File: src/rtl/stepdown_edgequal.sv
// Synchronized, filtered and blanked edge qualifier for a fixed-delay cell output.
// Optional glitch counter is built when STEPDOWN_EDGEQUAL_GLITCHCNT_EN is defined.
module stepdown_edgequal #(
  parameter int SYNC_STAGES = 2,
  parameter int FILT_W      = 4,
  parameter int BLANK_W     = 6
) (
  input  logic               CELCLK,
  input  logic               CELRSTN,
  input  logic               CELV,
  input  logic               CELG,
  input  logic               CELSUB,
  input  logic               i,
  input  logic [FILT_W-1:0]  filt_cnt,
  input  logic [BLANK_W-1:0] blank_cnt,
  input  logic               glitch_clr,
  output logic               o,
  output logic               rise,
  output logic               fall,
  output logic               blank,
  output logic [7:0]         glitch_cnt
);

  // Bit 1 of the encoding is the output level, so o comes straight off a flop.
  typedef enum logic [1:0] {
    LOW    = 2'b00,
    QUAL_H = 2'b01,
    HIGH   = 2'b11,
    QUAL_L = 2'b10
  } state_t;

  logic [SYNC_STAGES-1:0] r_sync;
  logic                   r_smp;
  state_t                 r_state;
  logic [FILT_W-1:0]      r_cnt;
  logic [BLANK_W-1:0]     r_blank_cnt;
  logic                   r_rise;
  logic                   r_fall;
  logic                   w_is;
  logic                   w_blank;
  logic                   w_unused;

  always_ff @(posedge CELCLK or negedge CELRSTN) begin
    if (!CELRSTN) r_sync <= '0;
    else          r_sync <= {r_sync[SYNC_STAGES-2:0], i};
  end

  assign w_is    = r_sync[SYNC_STAGES-1];
  assign w_blank = |r_blank_cnt;

  // The FSM evaluates a registered copy of is so that o, rise/fall and the
  // blanking load all take effect on the same qualifying edge.
  always_ff @(posedge CELCLK or negedge CELRSTN) begin
    if (!CELRSTN) r_smp <= 1'b0;
    else          r_smp <= w_is;
  end

  always_ff @(posedge CELCLK or negedge CELRSTN) begin
    if (!CELRSTN) begin
      r_state     <= LOW;
      r_cnt       <= '0;
      r_blank_cnt <= '0;
      r_rise      <= 1'b0;
      r_fall      <= 1'b0;
    end else begin
      r_rise <= 1'b0;
      r_fall <= 1'b0;
      if (w_blank) r_blank_cnt <= r_blank_cnt - 1'b1;
      case (r_state)
        LOW: begin
          if (!w_blank && r_smp) begin
            if (filt_cnt == '0) begin
              r_state     <= HIGH;
              r_rise      <= 1'b1;
              r_blank_cnt <= blank_cnt;
            end else begin
              r_state <= QUAL_H;
              r_cnt   <= FILT_W'(1);
            end
          end
        end
        QUAL_H: begin
          if (!r_smp) begin
            r_state <= LOW;
          end else if (r_cnt >= filt_cnt) begin
            r_state     <= HIGH;
            r_rise      <= 1'b1;
            r_blank_cnt <= blank_cnt;
          end else begin
            r_cnt <= r_cnt + 1'b1;
          end
        end
        HIGH: begin
          if (!w_blank && !r_smp) begin
            if (filt_cnt == '0) begin
              r_state     <= LOW;
              r_fall      <= 1'b1;
              r_blank_cnt <= blank_cnt;
            end else begin
              r_state <= QUAL_L;
              r_cnt   <= FILT_W'(1);
            end
          end
        end
        QUAL_L: begin
          if (r_smp) begin
            r_state <= HIGH;
          end else if (r_cnt >= filt_cnt) begin
            r_state     <= LOW;
            r_fall      <= 1'b1;
            r_blank_cnt <= blank_cnt;
          end else begin
            r_cnt <= r_cnt + 1'b1;
          end
        end
        default: r_state <= LOW;
      endcase
    end
  end

  assign o     = r_state[1];
  assign rise  = r_rise;
  assign fall  = r_fall;
  assign blank = w_blank;

`ifdef STEPDOWN_EDGEQUAL_GLITCHCNT_EN
  logic       w_abort;
  logic [7:0] r_glitch;

  assign w_abort = ((r_state == QUAL_H) && !r_smp) || ((r_state == QUAL_L) && r_smp);

  // Clear has priority so a glitch on the clearing edge is not counted.
  always_ff @(posedge CELCLK or negedge CELRSTN) begin
    if (!CELRSTN)                         r_glitch <= 8'h00;
    else if (glitch_clr)                  r_glitch <= 8'h00;
    else if (w_abort && r_glitch != 8'hFF) r_glitch <= r_glitch + 8'h01;
  end

  assign glitch_cnt = r_glitch;
  assign w_unused   = ^{CELV, CELG, CELSUB};
`else
  assign glitch_cnt = 8'h00;
  assign w_unused   = ^{CELV, CELG, CELSUB, glitch_clr};
`endif

endmodule
File: config.mk
export PLATFORM = asap7
export DESIGN_NAME = stepdown_edgequal
export DESIGN_NICKNAME = d
export VERILOG_FILES = /design/src/rtl/stepdown_edgequal.sv
export SDC_FILE = /design/constraint.sdc
export NUM_CORES = 1
export LEC_CHECK = 0
export BUFFER_PORTS_ARGS = -buffer_cell BUFx2_ASAP7_75t_R
export CORE_UTILIZATION = 34
export CORNER = WC
export CTS_BUF_LIST = BUFx16f_ASAP7_75t_R
export CTS_CLUSTER_DIAMETER = 8
export DETAILED_ROUTE_END_ITERATION = 8
export GPL_TIMING_DRIVEN = 1
export PLACE_DENSITY_LB_ADDON = 0.15
export SLEW_MARGIN = 10
export SYNTH_ARGS = -nofsm -noshare
export SYNTH_HDL_FRONTEND = slang
export SYNTH_SLANG_ARGS = --single-unit
export TNS_END_PERCENT = 1
File: constraint.sdc
# times in ps, capacitances in fF
create_clock -name CELCLK -period 570 [get_ports CELCLK]
set_input_delay 28.5 -clock CELCLK [delete_from_list [all_inputs] [get_ports CELCLK]]
set_output_delay 28.5 -clock CELCLK [all_outputs]
set_load 1 [all_outputs]
# Yosys cells after proc, flatten, opt, wreduce, memory -nomap -nowiden
# Index checks and enable logic that the tools add are counted.
[totals]
latch_bits = 0
register_bits = 17
romBits = 0
output_inout_bits = 12
mem_count = 0
inputBits = 17
wordCells = 60
mem_bits_rw = 0
[op_classes]
bitwise = 0
eq_ne = 9
mul = 0
reduce_logical = 9
n_shift = 0
add_sub_neg = 2
n_mux = 32
order_cmp = 1
div_mod_pow = 0
[ops]
columns = ["operator", "n"]
rows = [
  ["6-bit two-way mux", 7],
  ["4-bit two-way mux", 6],
  ["6-bit case mux with 4 select lines", 1],
  ["2-bit two-way mux", 8],
  ["4-bit case mux with 4 select lines", 1],
  ["2-bit != test, second input constant", 4],
  ["2-bit case mux with 4 select lines", 1],
  ["4-bit AND reduction", 2],
  ["1-bit two-way mux", 6],
  ["3-bit != test, second input constant", 2],
  ["6-bit OR reduction", 1],
  ["6-bit by 1-bit subtractor with 6-bit output, second input constant", 1],
  ["4-bit by 1-bit adder with 4-bit output, second input constant", 1],
  ["2-bit == test, second input constant", 2],
  ["4-bit greater-or-equal comparator", 1],
  ["4-bit zero test", 1],
  ["1-bit case mux with 2 select lines", 2],
  ["2-bit by 1-bit == test with 1-bit output, second input constant", 1],
  ["1-bit logical AND", 2],
  ["1-bit zero test", 2],
  ["2-bit zero test", 1],
]

# Longest topological paths before layout
# Gate-level depths: netlist of run 1.
[depth]
word_depth = 5
depth_mapped = 8
ltp_nobuf = 5

# Worst setup path before layout of run 1
# No wires, ideal clock.
[synth_path]
path_type = "register to register"
startpoint = "reg r_cnt[0]"
endpoint = "reg r_blank_cnt[0]"
slack_ps = 123.4
stages_incl_launch_ff = 8
path_buffers = 2
setup_ps = 33.0
t_arrival_ps = 413.6
period_less_slack_ps = 446.6
required_ps = 537.0
path_cell_list = "DFFASRHQNx1 OA211x2 AO221x1 AO221x1 BUFx2 OAI21x1 AO32x1 BUFx3"
[synth_via]
elab_chain_cells = 4
elab_cells_between_ends = 5
cone_classes = "1 x order compare; 4 x mux"
[synth_rtl]
columns = ["item", "line_no", "text"]
rows = [
  ["from (decl)", "35", "logic [FILT_W-1:0] r_cnt;"],
  ["from (signal assigned)", "90", "r_cnt <= r_cnt + 1'b1;"],
  ["from (signal assigned)", "113", "r_cnt <= r_cnt + 1'b1;"],
  ["4-bit greater-or-equal comparator *", "85, 108", ""],
  ["6-bit two-way mux *", "85, 108", ""],
  ["6-bit two-way mux (on tied branches)", "106, 83", ""],
  ["6-bit case mux with 4 select lines *", "69", "case (r_state)"],
  ["to (signal assigned)", "68", "if (w_blank) r_blank_cnt <= r_blank_cnt - 1'b1;"],
  ["to (signal assigned)", "88", "r_blank_cnt <= blank_cnt;"],
  ["to (signal assigned)", "111", "r_blank_cnt <= blank_cnt;"],
  ["to (decl)", "36", "logic [BLANK_W-1:0] r_blank_cnt;"],
]
# Every way passes the cells marked *; elsewhere a longest branch is shown, timed or not.
# A chain may end at the register's enable or synchronous reset.

# Worst setup path after layout of run 1
# Ends and elaborated chain as after synthesis.

==> results of run 1 <==
==> worst min-delay path by stage <==
| stage | cells after the start | slack, ps | end | from |
|---|---|---|---|---|
| floorplan | 0 | 0.3 | fall$_DFF_PN0_ | CELRSTN |
| global placement | 1 | 36 | r_sync[0]$_DFF_PN0_ | i |
| detailed placement | 1 | 35 | r_sync[0]$_DFF_PN0_ | i |
| CTS | 2 | 6 | r_sync[0]$_DFF_PN0_ | i |
| global route | 2 | 7 | r_sync[0]$_DFF_PN0_ | i |
| finish | 2 | 7 | r_sync[0]$_DFF_PN0_ | i |
==> stage by stage <==
stage | utilization | total power, W | hold slack (ps) | worst slack (ps) | instance area, um^2
2_1_floorplan | - | 0.000109 | 0.252 | 123 | 17.8
3_3_place_gp | 0.411 | 0.000110 | 35.8 | 117 | 19.3
3_5_place_dp | 0.411 | 0.000111 | 35.4 | 116 | 19.3
4_1_cts | 0.435 | 0.000152 | 5.96 | 115 | 20.5
5_1_grt | 0.435 | 0.000156 | 6.82 | 102 | 20.5
6_report | 0.435 | 0.000151 | 6.73 | 111 | 20.5
==> cell type report <==
type,instances,area share
Sequential cell,17,0.315
Tap cell,50,0.0712
Inverter,15,0.0328
Clock inverter,1,0.00285
Multi-Input combinational cell,77,0.414
Clock buffer,3,0.0470
Timing Repair Buffer,18,0.0641
Tie cell,25,0.0534
==> logic make-up after synthesis <==
kind of cell           count (synthesis)
flip-flops                            17
buffers and inverters                 30
XOR/XNOR                               4
AO/OA/AOI/OAI                         36
other                                  2
AND/OR/NAND/NOR                       37
==> power by group through the flow <==
stage,Sequential [W],Clock (W),Combinational [W]
after floorplan,0.0000450,0,0.0000643
after global placement,0.0000484,0,0.0000612
after detailed placement,0.0000487,0,0.0000618
after CTS,0.0000484,0.0000409,0.0000623
after global routing,0.0000494,0.0000415,0.0000654
final,0.0000485,0.0000401,0.0000624
==> flip-flops by register name, summed over array words and instances (netlist names) <==
name	flops
r_blank_cnt	6
r_cnt	4
r_state	2
r_sync	2
fall	1
r_smp	1
rise	1
==> worst register-to-register path: stages, from the launching register on <==
cell and delay, ps:
DFFASRHQNx1 117, OA211x2 78, AO221x1 61, AO221x1 81
OAI21x1 39, AO32x1 51
==> layout by cell type (no fill, tap or decap) <==
master       instances
AND3x1               6
OR5x1                2
AO22x1               2
AO32x1               3
NAND2x1              4
AND4x2               1
AND2x2               8
OAI22x1              1
AND4x1               4
TIELOx1              8
OR2x2                1
DFFASRHQNx1         17
INVx2                2
NAND2x2              1
XOR2x2               1
AO211x2              1
AOI21x1              5
INVx1               14
BUFx2               18
AO221x1              6
OA211x2              5
AO21x1               6
XNOR2x2              3
TIEHIx1             17
OAI21x1              4
OR3x1                5
OA22x2               1
OA21x2               2
NOR2x1               4
BUFx16f              3
OR4x1                1
==> cell usage after synthesis, drive strengths merged <==
cell type and number:
OR5 2, OR4 1, TIEHI 1, AO21 6
XNOR2 3, OA211 5, AND3 6, NOR2 4
OR2 1, DFFASRHQN 17, BUF 15, AO211 1
AND2 8, OAI21 4, OR3 5, AO32 3
AND4 5, OA21 2, OA22 1, TIELO 1
AO221 6, OAI22 1, NAND2 5, AOI21 5
AO22 2, XOR2 1, INV 15
==> routing by layer <==
layer | global-route usage | vias up | routed length (um)
M5 | 0.0234 | 0 | 17
M4 | 0.0229 | 16 | 30
M3 | 0.108 | 73 | 162
M6 | 0 | 0 | 0
M1 | - | 473 | -
M2 | 0.108 | 690 | 124
M7 | 0 | - | 0
==> repair_timing <==
action / 4_1_cts / 5_1_grt
endpoints found under the hold margin: 18 / 0
endpoints found under the setup margin: 0 / 0
gates resized for setup: 0 / 0
hold buffers: 2 / 0
==> out/metrics.csv, run 1 <==
metric,value,unit
area of the multi-input gates,8.47,um^2
share of power burned in combinational logic,0.413,
largest net degree at the start of global routing,18,
final hold vios,0,
Max Slew Vio Count,0,
reg-to-reg endpoint,r_blank_cnt[0]$_DFF_PN0_,
Compound-Gate Fraction of Synth Area,0.260,
Initial Util,0.358,
top cell type's share of synthesized area,0.383,
WS Path Type,reg2reg,
first-pass GRT wire length,536,um
Buf/Inv on CP,0,
ranking of synthesized cells by area,"DFFASRHQNx1 (38%), AO221x1 (5.2%), BUFx2 (4.3%)",
Max Fclk,2.18,GHz
Post-CTS Setup Bufs,0,
Slew HR,0.577,
Final Skew,2.17,ps
Max Cap Viol,0,
final wirelength,334,um
status,"finished, final reports clean",
via count,1252,
maximum fanout along the worst path,7,
worst reg2reg path startpoint,r_cnt[0]$_DFFE_PN0P_,
slowest cell delay on critical path,117,ps
Ys Warns,1,
Int Pwr,0.0000983,W
Inst Count DP,200,
die area,81.7,um^2
switching pwr,0.0000524,W
Adder-Cell Fraction of Synth Area,0,
drt wl/cell,1.62,um
Syn Inst Count,126,
setup_tns,0,ps
Startpoint Class,flip-flop,
largest delay contributor family on the critical path,compound AO/OA/AOI/OAI gates,
die height,9.04,um
CTS buffer count,3,
Rows,25,
gpl congestion,0.494,
Synth Register Bits,17,
Worst Path Required,589,ps
final setup violation count,0,
Sw Ratio,0.347,
RSZ-0062 raised after global routing,no,
Yosys top cell by area,DFFASRHQNx1,
xor and xnor area share after synthesis,0.0381,
Syn Area/Cell,0.134,um^2
filler-free cell count of the finished design,206,
Residual DRC,0,
Worst Setup End Kind,flip-flop,
Core Region,47.0,um^2
IO Pins,29,
Power Density,7370,mW/mm^2
layout cell share with drive strength beyond 1,0.301,
CP Capture Point,r_blank_cnt[0]$_DFF_PN0_,
DR pass1 iterations,3,
CP max stage cell,DFFASRHQNx1,
Die Width,9.04,um
final period utilization,0.804,
I/O Buffers,16,
worst-margin pin slew,135,ps
Static Leak,199,nW
Layout Nets,174,
VDD IR max,0.00202,V
clock slew at reported path FFs,14,ps
count of cell types in the netlist,31,
GRT Total Usage,0.0538,
clk buf depth,2,
post-synthesis simple-gate area fraction,0.205,
Mapped Area,16.8,um^2
Crit path arrival time,477,ps
clock sinks,17,
CTS tree,done,
area growth from synthesis to layout,21.6,%
cell count along the critical path,5,
R2R depth,5,
first-iteration detailed-routing DRC count,25,
ant diodes,0,
number of global-route vias before repair,1193,
GRT overflow,0,
fin crit period,459,ps
Sequential Power Share,0.321,
CTS root buffer,BUFx16f,
worst hold-check path type,in2reg,
worst-skew pair later-pin latency,50,ps
sequential element share of the synthesized area,0.383,
H-Tree Depth,1,
main combinational cell family by area after synthesis,compound AO/OA/AOI/OAI gates,
antenna violation net count after detailed routing,0,
# fillers,235,
cell seen most often among critical-path stages,AO221x1,
Final HPWL DP,253,um
CP Launch Point,r_cnt[0]$_DFFE_PN0P_,
worst-path cell chain,"OA211x2, AO221x1, AO221x1, OAI21x1, AO32x1",
r2r setup slk,111,ps
Clock Power Share,0.265,
Vias/cell,6.08,
Register Area,6.44,um^2
(Power assumes the default switching activity.)
==> run 2, diff against run 1 <==
ABC_AREA = 1   (was not set)
clock period = 410 ps   (was 570 ps; I/O delays follow)
==> run 2 against run 1 <==
Routed wire length is 16% higher. Sequential power up 38%. Setup slack worse by 96 ps. Register-to-register slack got worse by 96 ps. Clock skew fell by 0.41 ps. Final area up 33%. Flip-flop and latch count unchanged. First-iteration DRC count fell by 88%. Highest routed layer unchanged.
==> out/metrics.csv, run 2 <==
metric,value,unit,change
CTS root buffer,BUFx16f,,unchanged
Mapped Area,21.5,um^2,was 16.8 um^2
"most common cell after layout, fill and taps aside",BUFx2,,unchanged
Syn Inst Count,169,,was 126
main combinational cell family by area after synthesis,simple AND/OR/NAND/NOR gates,,was compound AO/OA/AOI/OAI gates
post-place setup slack,16.9,ps,was 116 ps
Static Leak,260,nW,was 199 nW
final instance area,27.3,um^2,was 20.5 um^2
Post-CTS Setup Bufs,0,,unchanged
Core Region,61.7,um^2,was 47.0 um^2
layout cell share with drive strength beyond 1,0.324,,was 0.301
Vias/cell,5.41,,was 6.08
slowest cell delay on critical path,96,ps,was 117 ps
CTS buffer count,3,,unchanged
Max Fclk,2.54,GHz,was 2.18 GHz
VDD IR max,0.00284,V,was 0.00202 V
Rows,29,,was 25
Compound-Gate Fraction of Synth Area,0.225,,was 0.260
Crit path arrival time,414,ps,was 477 ps
largest net degree at the start of global routing,18,,unchanged
Die Width,9.96,um,was 9.04 um
Final HPWL DP,324,um,was 253 um
H-Tree Depth,1,,unchanged
worst-skew pair later-pin latency,51,ps,was 50 ps
Power Density,12600,mW/mm^2,was 7370 mW/mm^2
Layout Nets,243,,was 174
clk buf depth,2,,unchanged
number of global-route vias before repair,1558,,was 1193
Sequential Power Share,0.196,,was 0.321
Buf/Inv on CP,3,,was 0
share of power burned in combinational logic,0.638,,was 0.413
worst hold-check path type,in2async,,was in2reg
die height,9.96,um,was 9.04 um
via count,1531,,was 1252
DR pass1 iterations,2,,was 3
Syn Area/Cell,0.128,um^2,was 0.134 um^2
final wirelength,387,um,was 334 um
area growth from synthesis to layout,26.5,%,was 21.6%
final hold vios,0,,unchanged
fin crit period,394,ps,was 459 ps
Register Area,6.44,um^2,unchanged
Max Cap Viol,0,,unchanged
Int Pwr,0.000183,W,was 0.0000983 W
ranking of synthesized cells by area,"DFFASRHQNx1 (30%), AOI21x1 (9.2%), OAI21x1 (8.1%)",,"was DFFASRHQNx1 (38%), AO221x1 (5.2%), BUFx2 (4.3%)"
first-pass GRT wire length,666,um,was 536 um
Worst Setup End Kind,flip-flop,,unchanged
final worst slack,15.7,ps,was 111 ps
status,"finished, final reports clean",,unchanged
Startpoint Class,flip-flop,,unchanged
Initial Util,0.349,,was 0.358
ant diodes,0,,unchanged
Adder-Cell Fraction of Synth Area,0.00609,,was 0
gpl congestion,0.548,,was 0.494
Regs by FF count,"r_blank_cnt (6), r_cnt (4)",,unchanged
die area,99.2,um^2,was 81.7 um^2
worst-path cell chain,"BUFx2, NOR2x2, INVx4, NAND2x2, AND2x2, AOI21x1, INVx4, OAI21x1, NAND2x2",,"was OA211x2, AO221x1, AO221x1, OAI21x1, AO32x1"
Clock Power Share,0.166,,was 0.265
Post-synth top cells,"INVx1 (21), NAND2x1 (19), AOI21x1 (17), DFFASRHQNx1 (17)",,"was DFFASRHQNx1 (17), INVx1 (14), BUFx2 (10), AND2x2 (8)"
antenna violation net count after detailed routing,0,,unchanged
post-cts sizing count,0,,unchanged
r2r setup slk,16,ps,was 111 ps
Residual DRC,0,,unchanged
highest-count cells in the layout ignoring fill and taps,"BUFx2 (39), INVx1 (21), NAND2x1 (19)",,"was BUFx2 (18), DFFASRHQNx1 (17), TIEHIx1 (17)"
maximum fanout along the worst path,5,,was 7
Max Slew Vio Count,0,,unchanged
GRT overflow,0,,unchanged
Worst Path Required,429,ps,was 589 ps
drt wl/cell,1.37,um,was 1.62 um
setup_tns,0,ps,unchanged
"FFs w/ async S/R, synth",1.00,,unchanged
sequential element share of the synthesized area,0.299,,was 0.383
Ys Warns,1,,unchanged
ys flop type,DFFASRHQNx1,,unchanged
post-synthesis simple-gate area fraction,0.348,,was 0.205
top cell type's share of synthesized area,0.299,,was 0.383
I/O Buffers,16,,unchanged
final setup violation count,0,,unchanged
final period utilization,0.962,,was 0.804
clock slew at reported path FFs,14,ps,about the same
max FFs per register,6,,unchanged
IO Pins,29,,unchanged
count of cell types in the netlist,28,,was 31
Final Skew,1.76,ps,was 2.17 ps
Placed Area,25.7,um^2,was 19.3 um^2
Slew HR,0.629,,was 0.577
xor and xnor area share after synthesis,0.0149,,was 0.0381
# fillers,349,,was 235
WS Path Type,reg2reg,,unchanged
Sw Ratio,0.466,,was 0.347
worst-margin pin slew,119,ps,was 135 ps
first-iteration detailed-routing DRC count,3,,was 25
clock sinks,17,,unchanged
Biggest register,r_blank_cnt,,unchanged
"count leader, synth",INVx1,,was DFFASRHQNx1
area of the multi-input gates,12.8,um^2,was 8.47 um^2
largest delay contributor family on the critical path,simple AND/OR/NAND/NOR gates,,was compound AO/OA/AOI/OAI gates
Synth Register Bits,17,,unchanged
switching pwr,0.000160,W,was 0.0000524 W
CTS tree,done,,unchanged
CP max stage cell,DFFASRHQNx1,,unchanged
RSZ-0062 raised after global routing,no,,unchanged
GRT Total Usage,0.0524,,was 0.0538
Yosys top cell by area,DFFASRHQNx1,,unchanged
## run 2: changes by cell type after synthesis, moves of 9 or more
cell | before | now
NAND2x1 | 4 | 19
AOI21x1 | 5 | 17
NOR2x1 | 4 | 15
OAI21x1 | 4 | 15
NAND2x2 | 1 | 10
## run 2: path summary, 6_finish.rpt
path                            cells after the start                       end              startpoint
worst max register to register                      9      r_cnt[2]$_DFFE_PN0P_  r_state[0]$_DFFE_PN0P_
max in group asynchronous                           2  r_blank_cnt[0]$_DFF_PN0_                 CELRSTN
min in group CELCLK                                 3  r_blank_cnt[3]$_DFF_PN0_            blank_cnt[3]
worst min-delay path                                2    r_state[0]$_DFFE_PN0P_                 CELRSTN
worst max-delay path                                9      r_cnt[2]$_DFFE_PN0P_  r_state[0]$_DFFE_PN0P_
worst min register to register                      1           r_smp$_DFF_PN0_     r_sync[1]$_DFF_PN0_
## run 2: logic make-up after synthesis
group / Yosys count
and+or+nand+nor: 68
DFF: 17
adders and majority gates: 1
AOI/OAI and AO/OA: 43
buffers and inverters: 36
xor gates and xnor gates: 2
other: 2
## run 2: cell type report
cell class                      count  area share
Tie cell                           25      0.0401
Multi-Input combinational cell    114       0.470
Clock inverter                      1     0.00214
Sequential cell                    17       0.236
Inverter                           25      0.0449
Clock buffer                        3      0.0353
Tap cell                           58      0.0620
Timing Repair Buffer               40       0.110
## run 2: power groups by stage
stage,combinational (W),clock [W],sequential (W)
floorplan,0.000183,0,0.0000709
global placement,0.000216,0,0.0000676
detailed placement,0.000219,0,0.0000677
CTS,0.000220,0.0000577,0.0000672
global route,0.000231,0.0000592,0.0000681
finish,0.000219,0.0000569,0.0000671
## run 2: layer usage
| layer | vias up | routed length (um) | global-route usage |
|---|---|---|---|
| M6 | 0 | 0 | 0 |
| M2 | 839 | 155 | 0.114 |
| M4 | 25 | 23 | 0.0168 |
| M1 | 618 | - | - |
| M3 | 49 | 187 | 0.101 |
| M5 | 0 | 21 | 0.0240 |
| M7 | - | 0 | 0 |
## run 2: repair_timing
action	CTS	global route
endpoints found under the setup margin	0	0
hold buffers	8	0
endpoints found under the hold margin	23	0
## run 2: metrics by stage
stage | util | hold WS (ps) | power (W) | cells
6_report | 0.442 | 9.47 | 0.000343 | 283
5_1_grt | 0.442 | 11.1 | 0.000358 | 283
3_5_place_dp | 0.416 | 27.5 | 0.000287 | 271
4_1_cts | 0.442 | 10.4 | 0.000345 | 283
3_3_place_gp | 0.416 | 27.3 | 0.000284 | 271
2_1_floorplan | - | -7.75 | 0.000254 | 192
